===== src/rtl/control_pipe_hazard.sv =====
// ---------------------------------------------------------------------------
// control_pipe_hazard
//   Control-pipeline owner for the 5-stage RV32I core. Takes the decode-stage
//   control bundle, carries it through the E, M and W pipeline registers,
//   resolves branches/jumps in E, detects load-use hazards and drives the
//   stall, flush and forwarding selects for the datapath.
//
// Ports
//   clk, rst            rising-edge clock; asynchronous active-low reset
//   *D inputs           decode-stage control bundle and register addresses
//   zeroE, ltE          ALU flags for the instruction currently in E
//   ALUControlE, ALUSrcE, luiE   registered E-stage ALU controls
//   PCSrcE              00 PC+4, 01 PC+imm, 10 ALU result (jalr)
//   forwardAE/BE        00 regfile, 01 W result, 10 M ALU result
//   memWriteM           M-stage store enable
//   resultSrcW, regWriteW, rdW   W-stage writeback controls
//   stallF, stallD, flushD       front-end hazard controls
// ---------------------------------------------------------------------------
module control_pipe_hazard #(
    parameter int unsigned RA_W = 5
) (
    input  logic            clk,
    input  logic            rst,
    input  logic            regWriteD,
    input  logic [1:0]      resultSrcD,
    input  logic            memWriteD,
    input  logic [1:0]      jumpD,
    input  logic [2:0]      branchD,
    input  logic [2:0]      ALUControlD,
    input  logic            ALUSrcD,
    input  logic            luiD,
    input  logic [RA_W-1:0] rs1D,
    input  logic [RA_W-1:0] rs2D,
    input  logic [RA_W-1:0] rdD,
    input  logic            zeroE,
    input  logic            ltE,
    output logic [2:0]      ALUControlE,
    output logic            ALUSrcE,
    output logic            luiE,
    output logic [1:0]      PCSrcE,
    output logic [1:0]      forwardAE,
    output logic [1:0]      forwardBE,
    output logic            memWriteM,
    output logic [1:0]      resultSrcW,
    output logic            regWriteW,
    output logic [RA_W-1:0] rdW,
    output logic            stallF,
    output logic            stallD,
    output logic            flushD
);

    typedef enum logic [1:0] {
        JUMP_NONE = 2'b00,
        JUMP_JAL  = 2'b01,
        JUMP_JALR = 2'b10
    } jump_e;

    typedef enum logic [2:0] {
        BR_NONE = 3'b000,
        BR_BEQ  = 3'b001,
        BR_BNE  = 3'b010,
        BR_BLT  = 3'b011,
        BR_BGE  = 3'b100
    } branch_e;

    typedef enum logic [1:0] {
        RES_ALU  = 2'b00,
        RES_LOAD = 2'b01,
        RES_PC4  = 2'b10
    } res_e;

    typedef enum logic [1:0] {
        FWD_RF = 2'b00,
        FWD_W  = 2'b01,
        FWD_M  = 2'b10
    } fwd_e;

    typedef struct packed {
        logic            regWrite;
        logic [1:0]      resultSrc;
        logic            memWrite;
        logic [1:0]      jump;
        logic [2:0]      branch;
        logic [2:0]      aluCtrl;
        logic            aluSrc;
        logic            lui;
        logic [RA_W-1:0] rs1;
        logic [RA_W-1:0] rs2;
        logic [RA_W-1:0] rd;
    } ctrl_e_t;

    ctrl_e_t         e_q, e_d;

    logic            regWriteM_q;
    logic [1:0]      resultSrcM_q;
    logic            memWriteM_q;
    logic [RA_W-1:0] rdM_q;

    logic            regWriteW_q;
    logic [1:0]      resultSrcW_q;
    logic [RA_W-1:0] rdW_q;

    logic            takenE;
    logic            redirect;
    logic            lwStall;
    logic            flushE;

    // Branch resolution; undefined branch codes fall into default (not taken).
    always_comb begin
        takenE = 1'b0;
        case (e_q.branch)
            BR_BEQ:  takenE = zeroE;
            BR_BNE:  takenE = ~zeroE;
            BR_BLT:  takenE = ltE;
            BR_BGE:  takenE = ~ltE;
            default: takenE = 1'b0;
        endcase
    end

    always_comb begin
        PCSrcE = 2'b00;
        if (e_q.jump == JUMP_JALR)
            PCSrcE = 2'b10;
        else if ((e_q.jump == JUMP_JAL) || takenE)
            PCSrcE = 2'b01;
    end

    assign redirect = (PCSrcE != 2'b00);

    assign lwStall = (e_q.resultSrc == RES_LOAD) && (e_q.rd != '0) &&
                     ((e_q.rd == rs1D) || (e_q.rd == rs2D));

    // A redirect squashes the stalled instruction anyway, so it wins over the stall.
    assign stallF = lwStall & ~redirect;
    assign stallD = lwStall & ~redirect;
    assign flushD = redirect;
    assign flushE = lwStall | redirect;

    always_comb begin
        e_d.regWrite  = regWriteD;
        e_d.resultSrc = resultSrcD;
        e_d.memWrite  = memWriteD;
        e_d.jump      = jumpD;
        e_d.branch    = branchD;
        e_d.aluCtrl   = ALUControlD;
        e_d.aluSrc    = ALUSrcD;
        e_d.lui       = luiD;
        e_d.rs1       = rs1D;
        e_d.rs2       = rs2D;
        e_d.rd        = rdD;
        if (flushE)
            e_d = '0;
    end

    // Forwarding: M has priority over W; x0 never forwards.
    always_comb begin
        forwardAE = FWD_RF;
        if (regWriteM_q && (rdM_q != '0) && (rdM_q == e_q.rs1))
            forwardAE = FWD_M;
        else if (regWriteW_q && (rdW_q != '0) && (rdW_q == e_q.rs1))
            forwardAE = FWD_W;
    end

    always_comb begin
        forwardBE = FWD_RF;
        if (regWriteM_q && (rdM_q != '0) && (rdM_q == e_q.rs2))
            forwardBE = FWD_M;
        else if (regWriteW_q && (rdW_q != '0) && (rdW_q == e_q.rs2))
            forwardBE = FWD_W;
    end

    always_ff @(posedge clk or negedge rst) begin
        if (!rst) begin
            e_q          <= '0;
            regWriteM_q  <= 1'b0;
            resultSrcM_q <= '0;
            memWriteM_q  <= 1'b0;
            rdM_q        <= '0;
            regWriteW_q  <= 1'b0;
            resultSrcW_q <= '0;
            rdW_q        <= '0;
        end else begin
            e_q          <= e_d;
            regWriteM_q  <= e_q.regWrite;
            resultSrcM_q <= e_q.resultSrc;
            memWriteM_q  <= e_q.memWrite;
            rdM_q        <= e_q.rd;
            regWriteW_q  <= regWriteM_q;
            resultSrcW_q <= resultSrcM_q;
            rdW_q        <= rdM_q;
        end
    end

    assign ALUControlE = e_q.aluCtrl;
    assign ALUSrcE     = e_q.aluSrc;
    assign luiE        = e_q.lui;
    assign memWriteM   = memWriteM_q;
    assign resultSrcW  = resultSrcW_q;
    assign regWriteW   = regWriteW_q;
    assign rdW         = rdW_q;

endmodule

===== config.mk =====
export PLATFORM = asap7
export DESIGN_NAME = control_pipe_hazard
export DESIGN_NICKNAME = d
export VERILOG_FILES = /design/src/rtl/control_pipe_hazard.sv
export SDC_FILE = /design/constraint.sdc
export NUM_CORES = 1
export LEC_CHECK = 0
export ABC_AREA = 1
export BUFFER_PORTS_ARGS = -buffer_cell BUFx2_ASAP7_75t_R
export CAP_MARGIN = 20
export CORE_MARGIN = 1
export CORE_UTILIZATION = 40
export CORNER = WC
export DETAILED_ROUTE_END_ITERATION = 8
export HOLD_SLACK_MARGIN = 5.0
export PLACE_DENSITY_LB_ADDON = 0.3
export SLEW_MARGIN = 20
export SYNTH_ARGS = -nofsm -noshare
export SYNTH_HDL_FRONTEND = slang
export SYNTH_SLANG_ARGS = --single-unit

===== constraint.sdc =====
# times in ps, capacitances in fF
create_clock -name clk -period 493 [get_ports clk]
set_input_delay 49.3 -clock clk [delete_from_list [all_inputs] [get_ports clk]]
set_output_delay 49.3 -clock clk [all_outputs]
set_load 2 [all_outputs]

==> results.md, run 1 <==
* Power per standard cell area at 9892 nW/um^2
* Placed Cells at between 300 and 400
* Row Count at 34
* Clk pin slew, worst setup/hold paths at between 50 and 60 ps
* Max cap viols at 0
* Startpoint Class: flop
* Share of cells above drive strength 1 at 0.3775
* Final hold violation count at 0
* First-pass DRT Iterations at 2
* Initial Util at 0.4138
* Largest cells by area after synthesis: DFFASRHQNx1 (49%), NOR3x1 (13%), XNOR2x2 (9.4%)
* Actual slew at the worst max-slew pin at 195.8 ps
* Largest family of logic cells by synthesized area: simple AND/OR/NAND/NOR gates
* Pre-CTS WS at 78.10 ps
* Final period util at 0.9492
* Leakage at approximately 0.38 uW
* Crit. End Element: output port
* Critical path arrival at 419 ps
* Fin cells at around 420
* Final Critical Period at about 470 ps
* Largest net degree at the start of global routing at 31
* Worst Hold Class: primary input to async pin
* Yosys reg bits at 46
* Total CTS buffers at 5
* Mean post-synth cell area at roughly 0.16 um^2
* GRT overflow at 0
* Final WL at roughly 540 um
* Hold Slack at between 10 and 15 ps
* Worst-Skew Late Latency at about 80 ps
* Critical path required time at between 400 and 500 ps
* CP Cell Sequence: XNOR2x2, NOR2x1, NAND3x1, AOI21x1, INVx4, NOR2x2, BUFx2
* Setup CP Type: flop to output port
* Die area at 131.0 um^2
* Critical-path maximum fanout at 4
* Layout Skew at 7.483 ps
* Die Wd at ~11 um
* Clk root buf: BUFx2
* RSZ-0062 raised after global routing: no
* Synth unique cells at 22
* First-pass GRT wire length at 939 um
* Post-synthesis sequential area ratio at 0.4886
* Number of global-route vias before repair at 2,194
* Gpl congestion at a little over 0.5
* CP Buf/Inv Count at 2
* Final TNS setup at 0 ps
* Synth area leader: DFFASRHQNx1
* Remaining antenna violation count at 0
* Xor/xnor share of the synthesized area at 0.1348
* Share of the synthesized area in the top cell type at 0.4886
* Maximum root-to-sink buffer count at 2
* Compound-cell area share of the yosys netlist at 0.02696
* Max Slew Vio Count at 0
* Rel. slew slack at 0.3881
* Worst Slack Setup Final at roughly 25 ps
* Worst ir drop on vdd at approximately 2.6 mV
* Adder-Cell Fraction of Synth Area at 0
* Synth warnings at 1
* H-tree depth at 2
* DIE HEIGHT at about 11 um
* Via density at just under 5
* Fin nets at 388
* Simple-gate area share of the yosys netlist at 0.2214
* # setup viols final at 0
* Num ports at 56
* CP delay by family, top: flip-flops
* F_max at ~2100 MHz
* Syn Inst Count at around 220
* CORE AREA at ~86 um^2
* Outcome: finished, final reports clean
* Gr usage total at 0.05467
* Avg WL per Cell at 1.286 um
* Mapped Area at around 36 um^2
* Port Buffers at 55
* Initial drt markers at 28
* Worst path slowest cell: DFFASRHQNx1
* Max incr delay on CP at approximately 120 ps
* # diodes at 0
* Layout Area Growth over Synthesis at 27.37%
* CTS Sinks at 46
* Detailed Place HPWL at about 450 um
* Synth Flop Type: DFFASRHQNx1
* Vias at about 2.0k
* Residual DRC at 0
* TritonCTS clock tree: built
* Async S/R FF share, synth at 1.000
path summary, 6_finish.rpt:
check                                  to      startpoint  slack, ps  cells past startpoint
min in group clk           ALUControlE[1]  ALUControlD[1]         14                      4
hold / removal                     e_q[2]             rst         14                      2
setup / recovery                   stallF          e_q[2]         25                      7
max in group asynchronous         e_q[10]             rst        343                      3
setup reg to reg                  e_q[20]          e_q[2]         78                      6
hold reg to reg               regWriteM_q         e_q[28]         66                      1
worst register-to-register path, delay by kind of cell (launching register included):
family          cells  stage delay (ps)
xor+xnor            1               66
buf+inv             1               96
compound gates      1               40
flops               1              119
simple gates        3               86
flip-flops by register name (all words and copies together) (netlist names), 2 cells and up:
| signal | flops |
|---|---|
| e_q | 24 |
| rdM_q | 5 |
| rdW | 5 |
| ALUControlE | 3 |
| resultSrcM_q | 2 |
| resultSrcW | 2 |
metrics by stage:
| step | util | total power (uW) | area, um^2 |
|---|---|---|---|
| detailed placement | 0.4922 | 410.1 | 42.46 |
| CTS | 0.5247 | 451.2 | 45.26 |
| global placement | 0.4922 | 407.2 | 42.46 |
| finish | 0.5270 | 449.7 | 45.46 |
| floorplan | - | 379.3 | 37.66 |
| global route | 0.5270 | 470.1 | 45.46 |
area by class of cell:
type                       instances  area [um^2]
clock inverter                     1      0.07290
sequential                        46        17.44
fill                             466        40.79
multi-input combinational         99        13.81
tap                               68        1.983
timing repair buffer              91        6.678
clock buffer                       6       0.5395
tie                               46        2.012
inverter                          66        2.931
power by group:
group / internal (uW) / switching (uW) / leakage, uW / total (uW)
Combinational: 129 / 110 / 0.271 / 239
Clock: 14.2 / 25.3 / 0.00908 / 39.5
Sequential: 138 / 33.2 / 0.0995 / 171
cell families (layout without fill, tap and decap cells):
group,Yosys count,after routing
other,1,46
DFF,46,46
buffers and inverters,78,164
and+or+nand+nor,61,61
AOI/OAI and AO/OA,8,8
xor gates and xnor gates,30,30
cell usage in the layout (no fill, tap or decap):
master	n
AO21x1	1
NOR2x1	9
AND4x1	2
NAND3x1	3
DFFASRHQNx1	46
NOR3x1	30
BUFx8	1
AND3x1	9
AOI21x1	5
AND2x2	3
AOI211x1	1
NAND3x2	1
XOR2x2	9
OAI21x1	1
NAND2x1	3
XNOR2x2	21
INVx3	1
INVx1	65
BUFx2	93
BUFx3	3
INVx4	1
TIEHIx1	46
NOR2x2	1
what timing repair did:
item / 4_1_cts / 5_1_grt
endpoints found under the hold margin: 58 / 0
endpoints found under the setup margin: 0 / 2
setup buffers: 0 / 1
gates resized for setup: 0 / 1
hold buffers: 30 / 0
layer usage:
metal	track usage	routed length [um]
M2	0.1055	196
M3	0.1192	282
M4	0.02435	41
M5	0.01710	23
M6	0	0
M7	0	0
Yosys cell counts (all sizes together) (2+ instances only):
cell type	n
AND2	3
AND3	9
AND4	2
AOI21	5
BUF	12
DFFASRHQN	46
INV	66
NAND2	3
NAND3	4
NOR2	10
NOR3	30
XNOR2	21
XOR2	9
No activity file was read; power rests on OpenSTA's default activity.
==> run 2: changes to the inputs <==
- CORE_MARGIN: 1 -> 3
==> run 2 against run 1 <==
  * First-iteration DRC count rose by 100%
  * Worst setup slack improved by 3.0 ps
  * Routed wire length increased by 21%
  * Clock skew grew 0.63 ps
  * Sequential share of layout area shrank 0.24 points
  * Critical endpoint is now stallD
  * Largest power group unchanged
  * Via count rose by 2.2%
  * Sequential power about the same
  * Clock-buffer cell count rose by 1
  * Critical path depth stayed put
  * Core utilization is 0.34 points higher
==> results.md, run 2 (synthesized netlist as in run 1, its figures left out) <==
* Clk root buf: BUFx2
* Maximum root-to-sink buffer count at 2
* Worst path slowest cell: DFFASRHQNx1
* Setup CP Type: flop to output port
* Final WL at 658 um
* Leakage at slightly below 0.4 uW
* CTS Sinks at 46
* Commonest non-fill, non-tap cell in the layout: BUFx2
* # diodes at 0
* Rel. slew slack at 0.4674
* Initial drt markers at between 50 and 60
* Most flops, register: e_q
* Fin nets at 390
* Max Slew Vio Count at 0
* Row Count at 34
* Final period util at 0.9430
* Residual DRC at 0
* Worst ir drop on vdd at ~3.2 mV
* Clk pin slew, worst setup/hold paths at approximately 59 ps
* Critical path arrival at slightly above 400 ps
* Largest net degree at the start of global routing at 27
* Fin cells at ~430
* Critical-path maximum fanout at 4
* TritonCTS clock tree: built
* Final hold violation count at 0
* Max incr delay on CP at roughly 120 ps
* Avg WL per Cell at 1.548 um
* Final TNS setup at 0 ps
* H-tree depth at 2
* Num ports at 56
* Number of global-route vias before repair at between 2k and 2.5k
* Gpl congestion at around 0.5
* DIE HEIGHT at between 15 and 20 um
* Placed Cells at 385
* Power per standard cell area at between 10,000 and 15,000 nW/um^2
* Vias at ~2.1k
* Critical path required time at about 440 ps
* Share of cells above drive strength 1 at 0.3810
* Crit. End Element: output port
* Max reg flops at 24
* Final core utilization at 0.5304
* CP Cell Sequence: XNOR2x2, NOR2x1, NAND3x1, AOI21x1, INVx4, NOR2x2, BUFx2
* PnR Total Power at ~460 uW
* Detailed Place HPWL at around 550 um
* CORE AREA at between 80 and 90 um^2
* Actual slew at the worst max-slew pin at 170.4 ps
* Final Critical Period at ~460 ps
* Initial Util at 0.4138
* First-pass DRT Iterations at 2
* Die area at ~240 um^2
* Port Buffers at 55
* Startpoint Class: flop
* First-pass GRT wire length at approximately 1000 um
* Layout Skew at approximately 8.1 ps
* Total CTS buffers at 5
* Commonest non-fill, non-tap cells in the layout: BUFx2 (96), INVx1 (65), DFFASRHQNx1 (46), TIEHIx1 (46), NOR3x1 (30)
* Layout Area Growth over Synthesis at 28.19%
* Worst Hold Class: primary input to async pin
* Max cap viols at 0
* RSZ-0062 raised after global routing: no
* Worst-Skew Late Latency at between 80 and 90 ps
* F_max at 2151 MHz
* Via density at 4.896
* Remaining antenna violation count at 0
* Outcome: finished, final reports clean
* GRT overflow at 0
* # setup viols final at 0
* Gr usage total at 0.03441
* Die Wd at around 15 um
## run 2: path summary, 6_finish.rpt
| check | end | cells past startpoint | slack [ps] | startpoint |
|---|---|---|---|---|
| setup / recovery | stallD | 7 | 28 | e_q[3] |
| setup reg to reg | ALUControlE[1] | 6 | 70 | e_q[3] |
| max in group asynchronous | rdM_q[4] | 3 | 344 | rst |
| min in group clk | e_q[26] | 4 | 16 | resultSrcD[0] |
| hold / removal | e_q[21] | 2 | 10 | rst |
| hold reg to reg | regWriteM_q | 1 | 66 | e_q[28] |
## run 2: timing repair
| action | 4_1_cts | 5_1_grt |
|---|---|---|
| hold buffers | 30 | 0 |
| setup endpoints to repair | 2 | 2 |
| pin swaps | 0 | 1 |
| setup buffers | 0 | 3 |
| cloned | 0 | 0 |
| hold endpoints to repair | 54 | 0 |
| gates resized for setup | 1 | 0 |
## run 2: area by class of cell
cell class / count / area [um^2]
fill: 450 / 40.50
sequential: 46 / 17.44
multi-input combinational: 99 / 13.81
timing repair buffer: 93 / 6.809
inverter: 66 / 2.931
tie: 46 / 2.012
tap: 68 / 1.983
clock buffer: 7 / 0.7727
## run 2: worst max-delay path, delay by kind of cell (launching register included)
kind | cells | cell delay (ps)
DFF | 1 | 119
xor gates and xnor gates | 1 | 67
and+or+nand+nor | 3 | 58
buffers and inverters | 2 | 54
AOI/OAI and AO/OA | 1 | 35
## run 2: per-layer routing
metal | vias up | routed length, um | track usage
M6 | 0 | 0 | 0
M2 | 1092 | 207 | 0.05713
M3 | 91 | 292 | 0.06316
M1 | 866 | - | -
M7 | - | 0 | 0
M5 | 0 | 52 | 0.01904
M4 | 32 | 105 | 0.03152
## run 2: metrics by stage
stage          setup slack (ps)  cell area [um^2]  hold WS [ps]
2_1_floorplan             74.97             37.66         21.05
3_3_place_gp              71.88             42.44         67.25
3_5_place_dp              63.97             42.44         68.56
4_1_cts                   12.94             45.53         9.289
5_1_grt                   4.963             45.75         8.872
6_report                  28.10             45.75         9.567
## run 2: report_power, final
group          switching [uW]  leakage (uW)  internal, uW
logic                     114         0.272           133
registers                32.3        0.0995           138
clock network            25.3        0.0132          21.5
==> run 3: changes to the inputs <==
- CTS_BUF_LIST: not set -> BUFx8_ASAP7_75t_R
==> run 3 against run 2 <==
  * Critical path depth shrank 1
  * Global-route usage is 0.13 points lower
  * Non-clock buffer count fell by 33
  * Core utilization is 2.5 points lower
  * Die area unchanged
  * Register-to-register slack improved by 7 ps
  * Combinational power down 4%
  * Total power decreased by 0.50%
  * Worst hold slack better by 2.3 ps
  * Routed wire length is 4.1% lower
  * Via count down 6.2%
  * Clock skew fell by 4.6 ps
  * Largest cell class unchanged
==> results.md, run 3 (synthesized netlist as in run 1, its figures left out) <==
* Final WL at around 630 um
* Row Count at 34
* Actual slew at the worst max-slew pin at between 150 and 200 ps
* CTS Sinks at between 40 and 50
* Final TNS setup at 0 ps
* Final Critical Period at between 400 and 500 ps
* Outcome: finished, final reports clean
* M2 WL at approximately 200 um
* Worst path slowest cell: DFFASRHQNx1
* Gr usage total at 0.03310
* Rel. slew slack at 0.4614
* F_max at 2219 MHz
* Placed Cells at ~390
* Worst Reg-to-Reg Cells at 6
* Power per standard cell area at ~11,000 nW/um^2
* Max cap viols at 0
* First-pass GRT wire length at between 900 and 1000 um
* Flop2flop setup slack at roughly 76 ps
* Clk pin slew, worst setup/hold paths at approximately 23 ps
* RSZ-0062 raised after global routing: no
* Fin cells at between 300 and 400
* Max reg flops at 24
* CP Cell Sequence: INVx1, AND3x1, OAI21x1, NAND3x2, NOR2x2, BUFx2
* Maximum root-to-sink buffer count at 2
* Fin nets at between 300 and 400
* Max incr delay on CP at ~100 ps
* Worst ir drop on vdd at about 3.3 mV
* Final period util at 0.9142
* Num ports at 56
* Max Slew Vio Count at 0
* Total CTS buffers at 5
* Port Buffers at 55
* Residual DRC at 0
* Worst setup path endpoint: stallD
* Final hold violation count at 0
* Final core utilization at 0.5051
* Worst setup path start: e_q[20]
* Cts hold-fix bufs at 0
* # setup viols final at 0
* WL M4 at 104 um
* Initial Util at 0.4138
* CORE AREA at between 80 and 90 um^2
* Layout Skew at around 3.5 ps
* Layout Area Growth over Synthesis at 22.06%
* Crit. End Element: output port
* Worst Slack Setup Final at around 42 ps
* Reg-to-Reg End: ALUControlE[1]
* Avg WL per Cell at ~1.6 um
* Most flops, register: e_q
* Leakage at ~0.36 uW
* Flip-flop and latch area at between 15 and 20 um^2
* Gpl congestion at about 0.51
* TritonCTS clock tree: built
* Startpoint Class: flop
* Number of global-route vias before repair at just over 2k
* Worst-Skew Late Latency at between 60 and 70 ps
* Share of cells above drive strength 1 at 0.3179
* # diodes at 0
* Commonest non-fill, non-tap cells in the layout: INVx1 (65), BUFx2 (58), DFFASRHQNx1 (46), TIEHIx1 (46), NOR3x1 (30)
* Via density at between 4 and 5
* Largest net degree at the start of global routing at 27
* DR WL M3 at 270 um
* Die Wd at ~15 um
* Commonest non-fill, non-tap cell in the layout: INVx1
* Filler cells at approximately 450
* Critical path required time at ~440 ps
* Critical-path maximum fanout at 7
* First-pass DRT Iterations at 2
* Post-CTS Setup Bufs at 0
* GRT overflow at 0
* Multi-input gate area at 13.81 um^2
* Post_cts resized at 0
* Final Cell Area at ~44 um^2
* Die area at roughly 240 um^2
* Detailed Place HPWL at around 550 um
* Vias at 1,951
* DIE HEIGHT at 15.45 um
* H-tree depth at 2
* Critical path arrival at approximately 400 ps
* Worst Hold Class: primary input to async pin
* Pre-CTS WS at about 64 ps
* Clk root buf: BUFx8
* Placed Instance Area at approximately 42 um^2
* Setup CP Type: flop to output port
* Initial drt markers at 47
* Remaining antenna violation count at 0
* Worst r2r src: e_q[3]
-- run 3: worst min path at each step --
stage / depth (start not counted) / slack (ps) / endpoint
2_1_floorplan: 0 / 21 / ALUControlE[0]
3_3_place_gp: 1 / 67 / memWriteM
3_5_place_dp: 1 / 69 / memWriteM
4_1_cts: 3 / 13 / e_q[1]
5_1_grt: 3 / 11 / e_q[1]
6_report: 1 / 12 / e_q[22]
-- run 3: worst max-delay path, delay by kind of cell, from the launching register on --
family                 cells  cell delay, ps
AOI/OAI and AO/OA          1              28
DFF                        1             103
and+or+nand+nor            3             131
buffers and inverters      2              71
-- run 3: metal layers --
metal  global-route usage  share of wire  up-vias
M1                      -              -      800
M2                0.05571           0.32     1031
M3                0.05874           0.43       89
M4                0.03071           0.16       31
M5                0.01970          0.087        0
M6                      0              0        0
M7                      0              0        -
-- run 3: final cells by class --
class	instances	area share
Inverter	66	0.06727
Tie cell	46	0.04618
Tap cell	68	0.04552
Sequential cell	46	0.4003
Timing Repair Buffer	60	0.1011
Multi-Input combinational cell	99	0.3169
Clock buffer	5	0.02008
Clock inverter	2	0.002677
-- run 3: through the flow --
stage               total power, uW  hold WS [ps]
finish                        461.9         11.89
global route                  484.3         11.20
CTS                           465.8         12.56
detailed placement            412.6         68.56
global placement              410.2         67.25
floorplan                     379.3         21.05
-- run 3: power breakdown --
group | switching (uW) | internal [uW]
sequential | 32.4 | 138
clock | 25.8 | 27.9
combinational | 111 | 126
total | 169 | 292
